==> config.mk <==
export PLATFORM = asap7
export DESIGN_NAME = arp_resolver
export DESIGN_NICKNAME = d
export VERILOG_FILES = /design/src/rtl/arp_resolver.sv
export SDC_FILE = /design/constraint.sdc
export NUM_CORES = 1
export LEC_CHECK = 0
export BUFFER_PORTS_ARGS = -buffer_cell BUFx4_ASAP7_75t_R
export CAP_MARGIN = 20
export CELL_PAD_IN_SITES_DETAIL_PLACEMENT = 1
export CELL_PAD_IN_SITES_GLOBAL_PLACEMENT = 1
export CORE_MARGIN = 1
export CORE_UTILIZATION = 47
export CORNER = TC
export CTS_CLUSTER_DIAMETER = 8
export CTS_CLUSTER_SIZE = 20
export DETAILED_ROUTE_END_ITERATION = 8
export GPL_TIMING_DRIVEN = 0
export PLACE_DENSITY_LB_ADDON = 0.1
export SYNTH_ARGS = -nofsm -noshare
export SYNTH_HDL_FRONTEND = slang
export SYNTH_SLANG_ARGS = --single-unit
==> constraint.sdc <==
# times in ps, capacitances in fF
create_clock -name logic_clk -period 690 [get_ports logic_clk]
set_input_delay 103.5 -clock logic_clk [delete_from_list [all_inputs] [get_ports logic_clk]]
set_output_delay 103.5 -clock logic_clk [all_outputs]
set_load 5 [all_outputs]
==> src/rtl/arp_resolver.sv <==
// Resolves a destination IPv4 address to a MAC through a 1-entry cache and the ARP table.
// Failed lookups trigger an ARP request and retry after a fixed back-off.
module arp_resolver #(
  parameter int RETRY_MAX   = 3,
  parameter int WAIT_CYCLES = 200000
) (
  input  logic        logic_clk,
  input  logic        logic_rst,
  input  logic [31:0] dst_ip_in,
  input  logic        dst_req_valid_in,
  output logic        dst_req_ready_out,
  output logic [47:0] dst_mac_out,
  output logic        dst_err_out,
  output logic        dst_mac_valid_out,
  input  logic        dst_mac_ready_in,
  input  logic        cache_flush_in,
  output logic [31:0] arp_query_ip_out,
  output logic        arp_query_valid_out,
  input  logic        arp_query_ready_in,
  input  logic [47:0] arp_response_mac_in,
  input  logic        arp_response_valid_in,
  output logic        arp_response_ready_out,
  input  logic        arp_response_err_in,
  output logic [31:0] trig_arp_ip_out,
  output logic        trig_arp_qvalid_out,
  input  logic        trig_arp_qready_in
);

  localparam int TW = $clog2(WAIT_CYCLES + 1);
  localparam int RW = (RETRY_MAX > 0) ? $clog2(RETRY_MAX + 1) : 1;
  localparam logic [TW-1:0] TIMER_LAST = TW'(WAIT_CYCLES - 1);
  localparam logic [RW-1:0] RETRY_LAST = RW'(RETRY_MAX);

  typedef enum logic [2:0] {
    IDLE,
    QUERY,
    WAIT_RESP,
    TRIG,
    BACKOFF,
    DONE
  } state_t;

  state_t        state_q;
  state_t        state_d;
  logic [31:0]   ip_q;
  logic [47:0]   mac_q;
  logic          err_q;
  logic [RW-1:0] retry_cnt;
  logic [TW-1:0] timer;
  logic          cache_valid;
  logic [31:0]   cache_ip;
  logic [47:0]   cache_mac;

  logic cache_hit;
  logic timer_done;
  logic resp_ok;
  logic resp_fail;
  logic retries_spent;

  assign cache_hit     = cache_valid && (cache_ip == dst_ip_in) && !cache_flush_in;
  assign timer_done    = (timer == TIMER_LAST);
  // A response arriving on the timeout cycle takes priority over the timeout.
  assign resp_ok       = arp_response_valid_in && !arp_response_err_in;
  assign resp_fail     = arp_response_valid_in ? arp_response_err_in : timer_done;
  assign retries_spent = (retry_cnt == RETRY_LAST);

  always_comb begin
    state_d                = state_q;
    dst_req_ready_out      = 1'b0;
    dst_mac_valid_out      = 1'b0;
    dst_mac_out            = '0;
    dst_err_out            = 1'b0;
    arp_query_valid_out    = 1'b0;
    arp_query_ip_out       = '0;
    arp_response_ready_out = 1'b0;
    trig_arp_qvalid_out    = 1'b0;
    trig_arp_ip_out        = '0;
    case (state_q)
      IDLE: begin
        // Held low during reset so every output reads zero while reset is asserted.
        dst_req_ready_out = !logic_rst;
        if (dst_req_valid_in) state_d = cache_hit ? DONE : QUERY;
      end
      QUERY: begin
        arp_query_valid_out = 1'b1;
        arp_query_ip_out    = ip_q;
        if (arp_query_ready_in) state_d = WAIT_RESP;
      end
      WAIT_RESP: begin
        arp_response_ready_out = 1'b1;
        if (resp_ok)        state_d = DONE;
        else if (resp_fail) state_d = retries_spent ? DONE : TRIG;
      end
      TRIG: begin
        trig_arp_qvalid_out = 1'b1;
        trig_arp_ip_out     = ip_q;
        if (trig_arp_qready_in) state_d = BACKOFF;
      end
      BACKOFF: begin
        if (timer_done) state_d = QUERY;
      end
      DONE: begin
        dst_mac_valid_out = 1'b1;
        dst_mac_out       = mac_q;
        dst_err_out       = err_q;
        if (dst_mac_ready_in) state_d = IDLE;
      end
      default: state_d = IDLE;
    endcase
  end

  always_ff @(posedge logic_clk) begin
    if (logic_rst) begin
      state_q     <= IDLE;
      retry_cnt   <= '0;
      timer       <= '0;
      cache_valid <= 1'b0;
    end else begin
      state_q <= state_d;
      case (state_q)
        IDLE: begin
          if (dst_req_valid_in) begin
            ip_q      <= dst_ip_in;
            retry_cnt <= '0;
            mac_q     <= cache_mac;
            err_q     <= 1'b0;
          end
        end
        QUERY: begin
          if (arp_query_ready_in) timer <= '0;
        end
        WAIT_RESP: begin
          timer <= timer + TW'(1);
          if (resp_ok) begin
            mac_q       <= arp_response_mac_in;
            err_q       <= 1'b0;
            cache_ip    <= ip_q;
            cache_mac   <= arp_response_mac_in;
            cache_valid <= 1'b1;
          end else if (resp_fail && retries_spent) begin
            mac_q <= '0;
            err_q <= 1'b1;
          end
        end
        TRIG: begin
          if (trig_arp_qready_in) begin
            retry_cnt <= retry_cnt + RW'(1);
            timer     <= '0;
          end
        end
        BACKOFF: begin
          timer <= timer + TW'(1);
        end
        default: ;
      endcase
      // A flush overrides a same-cycle cache load.
      if (cache_flush_in) cache_valid <= 1'b0;
    end
  end

endmodule

==> metrics.csv, run 1 <==
stage,metric,value,unit
cts,Worst-path clk slew,20,ps
placed_design,RePlAce Congestion,0.589,
cts,Num CTS Buffers,17,
final_layout,area grow syn2layout,24.7,%
sta,RSZ-0062 raised after global routing,no,
setup_path,CP arrival,374,ps
sta,Slew HR,0.653,
routing,Iter 0 DRT Violations,228,
cts,Num Clock Sinks,185,
final_layout,"most common cell after layout, fill and taps aside",BUFx4,
sta,Tcrit/Tclk final,0.692,
worst_hold_path,Hold WC Path Type,in -> reg,
sta,clk_skew,11.5,ps
setup_path,CP Capture Point,arp_query_ip_out[15],
final_layout,fillers,1881,
logic_synthesis,Ys Warns,1,
setup_path,critical path type,reg -> out,
cts,CTS Hold Bufs,0,
placed_design,Detailed Place HPWL,2250,µm
sta,Sum Neg Setup Slack,0,ps
grt,vias in the first global route,9040,
cts,# H-tree levels,4,
logic_synthesis,main combinational cell family by area after synthesis,simple AND/OR/NAND/NOR gates,
cts,# resized after CTS,0,
sta,Slew Limit Fails,0,
pwr,Lkg Pwr,155,nW
logic_synthesis,commonest register cell after synthesis,DFFHQNx1,
logic_synthesis,complex-gate fraction of the synthesized area,0.240,
grt,pin count of the biggest net entering global routing,19,
routing,wire per inst,2.28,µm
logic_synthesis,"FF+latch count, synth",185,
job,max-cap viol count,0,
sta,# setup viols final,0,
routing,remaining antenna violation count,0,
logic_synthesis,fraction of the mapped netlist area in simple logic gates,0.251,
die,num rows,60,
logic_synthesis,adder-cell share of the synthesized area,0,
logic_synthesis,XOR/XNOR share of the synthesized area,0.0215,
setup_path,CP Capture Type,output port,
final_layout,Final nets,1249,
routing,drt pass-1 iters,5,
cts,clock latency on the worst-skew pair,91,ps
final_layout,share of cells above drive strength 1,0.375,
setup_path,FF-to-FF path depth,8,
setup_path,Required @ worst endpoint,587,ps
placed_design,Port Buffer Count,206,
cts,post-CTS setup repair buffer count,0,
setup_path,reg-to-reg critical path startpoint,timer[0],
cts,clock buffer depth,2,
die,num ports,207,
logic_synthesis,Syn Inst Count,935,
cts,CTS tree,done,
routing,final wirelength,2950,µm
die,Chip Width,18.4,µm
setup_path,crit path max fanout,10,
cts,CTS Root Cell,BUFx4,
routing,Vias,9241,
logic_synthesis,"Cell Area, Synth",127,µm²
outcome,status,finished clean,
die,die height,18.4,µm
die,die area,340,µm²
setup_path,Worst R2R End,mac_q[45],
sta,Max Clk Rate,2090,MHz
logic_synthesis,Post-Syn Area per Cell,0.136,µm²
sta,minimum clock period,478,ps
final_layout,final core utilization,0.597,
grt,first-pass GRT wire length,4620,µm
sta,Worst Tran Pin Value,111,ps
final_layout,# diodes,0,
logic_synthesis,sequential fraction of the synthesis area,0.425,
final_layout,storage element area,53.9,µm²
die,core area,265,µm²
logic_synthesis,syn_nets,1024,
grt,GRT Total Usage,0.104,
setup_path,CP Launch Type,flop,
pwr,PwrDens,10200,nW/µm²
logic_synthesis,Async SR Flop Fraction,0,
logic_synthesis,count of cell types in the netlist,38,
setup_path,worst setup path startpoint,state_q[1],
sta,"Hold Violations, Final",0,
final_layout,most frequent cells in the layout,"BUFx4, NOR2x1, DFFHQNx1",
routing,vias per inst,7.15,
final_layout,multi-input combinational cell area,65.1,µm²
die,initial core utilization,0.479,
pwr,Peak VDD IR,4040,µV
setup_path,Reg2Reg Setup Slack,345,ps
routing,Post-route DRC,0,
grt,total gr overflow,0,
-- logic make-up (layout without fill, tap and decap cells) --
family	Yosys count	count (layout)
buffers and inverters	101	339
and+or+nand+nor	356	356
AOI/OAI and AO/OA	276	276
DFF	185	185
xor gates and xnor gates	17	17
-- state kept, by name, summed over array words and instances, names as in the netlist --
signal,flops
ip_q,32
err_q,1
cache_mac,48
timer,18
mac_q,48
cache_valid,1
cache_ip,32
retry_cnt,2
state_q,3
-- power breakdown --
group	internal, mW	switching [mW]
Combinational	0.296	0.301
Clock	0.157	0.137
Sequential	0.579	0.139
-- stage by stage --
step / area [µm²] / std cells / setup WS [ps] / hold slack (ps) / power, mW
floorplan: 127 / 935 / 363 / 53.5 / 1.19
global placement: 151 / 1261 / 314 / 54.5 / 1.32
finish: 158 / 1293 / 212 / 33.1 / 1.61
CTS: 158 / 1293 / 214 / 32.1 / 1.62
detailed placement: 151 / 1261 / 311 / 55.0 / 1.33
global route: 158 / 1293 / 202 / 30.2 / 1.66
-- synth_stat cells (6+ instances only) --
cell type	n	area [µm²]
AND2x2	7	0.612
AND3x1	43	3.76
AO21x1	72	6.30
AO21x2	20	2.04
AOI21x1	85	9.91
BUFx2	44	3.21
BUFx3	6	0.525
BUFx6f	13	1.90
DFFHQNx1	185	53.9
INVx1	31	1.36
NAND2x1	59	5.16
NOR2x1	206	18.0
OA211x2	60	7.00
OA21x2	16	1.63
OAI22x1	6	0.875
OR3x1	8	0.700
OR4x1	11	1.12
OR5x1	7	0.816
XNOR2x2	17	2.73
-- worst max-delay path, stage by stage (launching register included) --
cell	delay, ps
DFFHQNx1	51
BUFx2	34
AND2x2	32
NAND2x1	54
BUFx2	60
NOR2x1	18
BUFx4	34
-- per-layer routing --
metal	vias up	part of all wire	routed length (µm)	global-route usage
M1	3635	-	-	-
M2	4979	0.39	1160	0.237
M3	489	0.47	1400	0.206
M4	138	0.088	258	0.0336
M5	0	0.046	135	0.0350
M6	0	0	0	0
M7	-	0	0	0
-- worst min path at each step --
stage                          from  slack (ps)   endpoint  cells after the start
after floorplan            mac_q[0]          53   mac_q[0]                      1
after global placement    mac_q[24]          54  mac_q[24]                      1
after detailed placement  mac_q[36]          55  mac_q[36]                      1
after CTS                 logic_rst          32   timer[0]                      2
after global routing      logic_rst          30   timer[0]                      2
final                     logic_rst          33   timer[0]                      2
-- final cells by class --
class,count,area share
Multi-Input combinational cell,649,0.411
Timing Repair Buffer,206,0.133
Inverter,33,0.00948
Clock buffer,22,0.0301
Tap cell,120,0.0221
Clock inverter,10,0.0134
Sequential cell,185,0.341
Buffer,68,0.0401
Power figures use the tool's default switching activity.
==> inputs of run 2 (changes only) <==
--- a/config.mk
+++ b/config.mk
@@ -10,7 +10,7 @@
 export CELL_PAD_IN_SITES_DETAIL_PLACEMENT = 1
 export CELL_PAD_IN_SITES_GLOBAL_PLACEMENT = 1
 export CORE_MARGIN = 1
-export CORE_UTILIZATION = 47
+export CORE_UTILIZATION = 40
 export CORNER = TC
 export CTS_CLUSTER_DIAMETER = 8
 export CTS_CLUSTER_SIZE = 20
==> constraint.sdc (replaced) <==
# times in ps, capacitances in fF
create_clock -name logic_clk -period 428 [get_ports logic_clk]
set_input_delay 64.2 -clock logic_clk [delete_from_list [all_inputs] [get_ports logic_clk]]
set_output_delay 64.2 -clock logic_clk [all_outputs]
set_load 5 [all_outputs]
==> metrics.csv, run 2 (synthesis gave the netlist of run 1 again) <==
stage,metric,value,unit
sta,Slew HR,0.774,
setup_path,FF-to-FF path depth,8,
setup_path,critical path type,reg -> out,
grt,first-pass GRT wire length,4570,µm
final_layout,"most common cell after layout, fill and taps aside",BUFx4,
cts,clock latency on the worst-skew pair,87,ps
placed_design,Detailed Place HPWL,2290,µm
final_layout,fillers,2071,
cts,CTS tree,done,
setup_path,CP Depth,6,
final_layout,Final nets,1255,
final_layout,storage element area,53.9,µm²
setup_path,crit path buf inv count,3,
final_layout,area grow syn2layout,24.5,%
setup_path,cell mode on critical path,BUFx2,
setup_path,CP Capture Point,arp_query_ip_out[5],
pwr,Net Sw Frac,0.355,
sta,Hold WS,6.09,ps
cts,post-CTS setup repair buffer count,0,
final_layout,"non-filler cells, final",1309,
setup_path,CP Launch Type,flop,
cts,Worst-path clk slew,20,ps
setup_path,worst setup path startpoint,state_q[1],
job,max-cap viol count,0,
placed_design,Port Buffer Count,206,
final_layout,share of cells above drive strength 1,0.380,
sta,Worst Tran Pin Value,72.4,ps
grt,vias in the first global route,8810,
cts,Num Clock Sinks,185,
die,die height,19.8,µm
setup_path,crit-path max cell delay,51,ps
routing,vias per inst,6.99,
die,initial core utilization,0.407,
die,die area,393,µm²
routing,Iter 0 DRT Violations,193,
pwr,clock network fraction of design power,0.175,
routing,final wirelength,2990,µm
placed_design,Placement Setup Slack,79.3,ps
pwr,Reg power frac,0.450,
grt,total gr overflow,0,
placed_design,Post-Place Cells,1271,
final_layout,most frequent cells in the layout,"BUFx4, NOR2x1, DFFHQNx1",
die,num ports,207,
pwr,Comb pwr share,0.375,
sta,clk_skew,6.52,ps
sta,minimum clock period,411,ps
sta,setup ws final,17.3,ps
pwr,Power Total,2.57,mW
setup_path,CP arrival,347,ps
final_layout,design area,158,µm²
final_layout,# diodes,0,
outcome,status,finished clean,
worst_hold_path,worst hold path depth,2,
setup_path,"CP delay by family, top",buffers and inverters,
pwr,PwrDens,16300,nW/µm²
sta,# setup viols final,0,
cts,# H-tree levels,4,
setup_path,crit path max fanout,10,
setup_path,crit-path cells,BUFx2 > AND2x2 > NAND2x2 > BUFx2 > NOR2x1 > BUFx4,
routing,wire per inst,2.29,µm
sta,Tcrit/Tclk final,0.960,
final_layout,Largest regs,"cache_mac: 48 flops, mac_q: 48 flops",
routing,remaining antenna violation count,0,
placed_design,RePlAce Congestion,0.563,
routing,Vias,9152,
sta,"Hold Violations, Final",0,
setup_path,reg-to-reg critical path startpoint,timer[0],
cts,Num CTS Buffers,17,
cts,CTS Root Cell,BUFx4,
pwr,Lkg Pwr,155,nW
die,core area,312,µm²
setup_path,Reg2Reg Setup Slack,79,ps
pwr,Peak VDD IR,4290,µV
pwr,Pint,1.66,mW
grt,pin count of the biggest net entering global routing,17,
setup_path,Worst R2R End,mac_q[45],
setup_path,Crit-path slowest cell,BUFx2,
sta,Sum Neg Setup Slack,0,ps
worst_hold_path,Hold WC Path Type,in -> reg,
setup_path,Required @ worst endpoint,364,ps
sta,Slew Limit Fails,0,
grt,GRT Total Usage,0.0921,
die,num rows,65,
sta,RSZ-0062 raised after global routing,no,
pwr,net load switching power,0.912,mW
cts,clock buffer depth,2,
final_layout,final core utilization,0.507,
setup_path,CP Capture Type,output port,
worst_hold_path,hold_sp,dst_ip_in[0],
die,Chip Width,19.8,µm
final_layout,multi-input combinational cell area,65.2,µm²
routing,Post-route DRC,0,
routing,drt pass-1 iters,4,
sta,Max Clk Rate,2430,MHz
placed_design,"Cell Area, Placed",152,µm²
-- run 2: cell count changes in the layout (fill, tap and decap cells not counted), moves of 2 or more --
| cell | previous run | this run |
|---|---|---|
| BUFx2 | 44 | 46 |
| INVx3 | 0 | 2 |
| CKINVDCx6p67 | 2 | 0 |
| BUFx3 | 6 | 10 |
| BUFx4f | 5 | 8 |
-- run 2: how the worst min path moves through the flow --
stage	to	slack (ps)
finish	ip_q[0]	6
global route	ip_q[26]	0.06
floorplan	mac_q[0]	53
CTS	ip_q[0]	0.04
detailed placement	mac_q[3]	55
global placement	mac_q[47]	54
-- run 2: power groups by stage --
stage                     clock network [mW]  registers (mW)  logic [mW]
after floorplan                            0            1.15       0.774
after global placement                     0            1.18       0.958
after detailed placement                   0            1.18       0.967
after CTS                              0.457            1.16       0.972
after global routing                   0.471            1.17        1.01
final                                  0.450            1.16       0.966
-- run 2: metal layers --
layer / global-route usage / share of wire / vias to the layer above / wire (µm)
M1: - / - / 3647 / -
M2: 0.216 / 0.43 / 4959 / 1280
M3: 0.173 / 0.45 / 421 / 1340
M4: 0.0362 / 0.083 / 125 / 247
M5: 0.0269 / 0.042 / 0 / 125
M6: 0 / 0 / 0 / 0
M7: 0 / 0 / - / 0
-- run 2: what timing repair did --
item                       in CTS  in global routing
pin swaps                       0                  0
setup endpoints to repair      32                 50
hold buffers                    2                  4
cloned                          0                  0
resized for setup               2                  6
hold endpoints to repair        2                  4
-- run 2: area by class of cell --
type	instances	share of cell area
Clock buffer	24	0.0308
Buffer	68	0.0409
Inverter	33	0.00959
Timing Repair Buffer	212	0.136
Sequential cell	185	0.341
Tap cell	130	0.0240
Clock inverter	8	0.00535
Multi-Input combinational cell	649	0.412
-- run 2: worst register-to-register path, stage delays in order (launching register included) --
cell	delay, ps
DFFHQNx1	72
OR4x1	61
NOR2x1	21
AND5x1	49
OA21x2	33
NAND2x1	18
BUFx4f	32
BUFx6f	30
AOI21x1	18
==> inputs of run 3 (changes only) <==
--- a/config.mk
+++ b/config.mk
@@ -10,7 +10,7 @@
 export CELL_PAD_IN_SITES_DETAIL_PLACEMENT = 1
 export CELL_PAD_IN_SITES_GLOBAL_PLACEMENT = 1
 export CORE_MARGIN = 1
-export CORE_UTILIZATION = 40
+export CORE_UTILIZATION = 44
 export CORNER = TC
 export CTS_CLUSTER_DIAMETER = 8
 export CTS_CLUSTER_SIZE = 20
==> constraint.sdc (replaced) <==
# times in ps, capacitances in fF
create_clock -name logic_clk -period 400 [get_ports logic_clk]
set_input_delay 60 -clock logic_clk [delete_from_list [all_inputs] [get_ports logic_clk]]
set_output_delay 60 -clock logic_clk [all_outputs]
set_load 5 [all_outputs]
==> metrics.csv, run 3 (synthesis gave the netlist of run 1 again) <==
stage,metric,value,unit
placed_design,Detailed Place HPWL,2280,µm
routing,wire per inst,2.25,µm
final_layout,"most common cell after layout, fill and taps aside",BUFx4,
grt,pin count of the biggest net entering global routing,19,
sta,RSZ-0062 raised after global routing,yes,
die,Chip Width,19.0,µm
pwr,Peak VDD IR,4910,µV
setup_path,CP arrival,325,ps
placed_design,RePlAce Congestion,0.569,
placed_design,Post-Place Cells,1265,
routing,remaining antenna violation count,0,
pwr,Lkg Pwr,163,nW
final_layout,share of cells above drive strength 1,0.413,
grt,vias in the first global route,9015,
die,num ports,207,
routing,drt pass-1 iters,4,
cts,clock buffer depth,2,
outcome,status,finished clean,
final_layout,Final nets,1321,
die,die height,19.0,µm
grt,GRT Total Usage,0.101,
sta,setup ws final,14.7,ps
final_layout,most frequent cells in the layout,"BUFx4, NOR2x1, DFFHQNx1",
grt,total gr overflow,0,
routing,Iter 0 DRT Violations,175,
placed_design,Port Buffer Count,206,
setup_path,Required @ worst endpoint,340,ps
grt,first-pass GRT wire length,4680,µm
final_layout,area grow syn2layout,29.7,%
die,die area,360,µm²
pwr,Power Total,2.79,mW
routing,Post-route DRC,0,
sta,minimum clock period,385,ps
cts,# H-tree levels,4,
routing,final wirelength,3080,µm
setup_path,critical path type,reg -> out,
routing,vias per inst,7.00,
final_layout,# diodes,0,
sta,"Hold Violations, Final",0,
sta,Worst Tran Pin Value,71.1,ps
sta,Slew Limit Fails,0,
setup_path,CP Launch Type,flop,
worst_hold_path,Hold WC Path Type,in -> reg,
job,max-cap viol count,0,
cts,clock latency on the worst-skew pair,89,ps
die,num rows,62,
die,initial core utilization,0.447,
final_layout,Largest regs,"cache_mac: 48 flops, mac_q: 48 flops",
placed_design,Placement Setup Slack,50.8,ps
sta,Max Clk Rate,2600,MHz
sta,# setup viols final,0,
cts,Worst-path clk slew,19,ps
final_layout,"non-filler cells, final",1369,
cts,CTS tree,done,
routing,Vias,9585,
setup_path,crit path max fanout,10,
sta,Tcrit/Tclk final,0.963,
sta,clk_skew,8.82,ps
pwr,PwrDens,16900,nW/µm²
sta,Slew HR,0.778,
die,core area,284,µm²
cts,CTS Root Cell,BUFx4,
setup_path,CP Capture Type,output port,
cts,Num CTS Buffers,17,
cts,Num Clock Sinks,185,
## run 3: layout make-up
class                      instances  area (µm²)
buffer                            68        7.23
tap                              124        3.62
timing repair buffer             278        26.3
clock buffer                      21        4.43
sequential                       185        53.9
multi-input combinational        649        65.2
clock inverter                    11        2.35
inverter                          33        1.52
fill                            2000         119
## run 3: layer usage
layer | vias up | global-route usage | routed length [µm]
M7 | - | 0 | 0
M6 | 0 | 0 | 0
M5 | 0 | 0.0320 | 114
M4 | 123 | 0.0351 | 255
M3 | 465 | 0.198 | 1470
M2 | 5218 | 0.231 | 1240
M1 | 3779 | - | -
## run 3: final timing paths
path	startpoint	slack [ps]	to	cells past startpoint
worst min-delay path	dst_ip_in[23]	5	ip_q[23]	2
worst max-delay path	state_q[2]	15	arp_query_ip_out[21]	6
worst max register to register	timer[0]	46	mac_q[35]	8
worst min register to register	mac_q[24]	54	mac_q[24]	1
## run 3: report_power, final
group / internal [mW] / switching, mW
clock: 0.253 / 0.235
sequential: 1.00 / 0.239
combinational: 0.531 / 0.528
total: 1.78 / 1.00
## run 3: what timing repair did
item	4_1_cts	5_1_grt
pin swaps	0	0
setup endpoints to repair	110	109
hold buffers	20	51
endpoints found under the hold margin	20	51
gates resized for setup	14	23
gates cloned	0	1
setup buffers	0	0
## run 3: through the flow
stage | util | cell area [µm²] | hold slack [ps] | setup TNS (ps)
global route | 0.580 | 165 | 0.248 | -3.99
detailed placement | 0.534 | 152 | 55.0 | 0
CTS | 0.564 | 160 | 0.0184 | 0
floorplan | - | 127 | 53.5 | 0
finish | 0.580 | 165 | 5.32 | 0
global placement | 0.534 | 152 | 54.5 | 0
## run 3: worst max-delay path, cell delays in order (launching register included)
cell and delay [ps]:
DFFHQNx1 53, BUFx6f 26, AND2x2 30, NAND2x2 31, BUFx3 44, NOR2x1 15, BUFx4 34
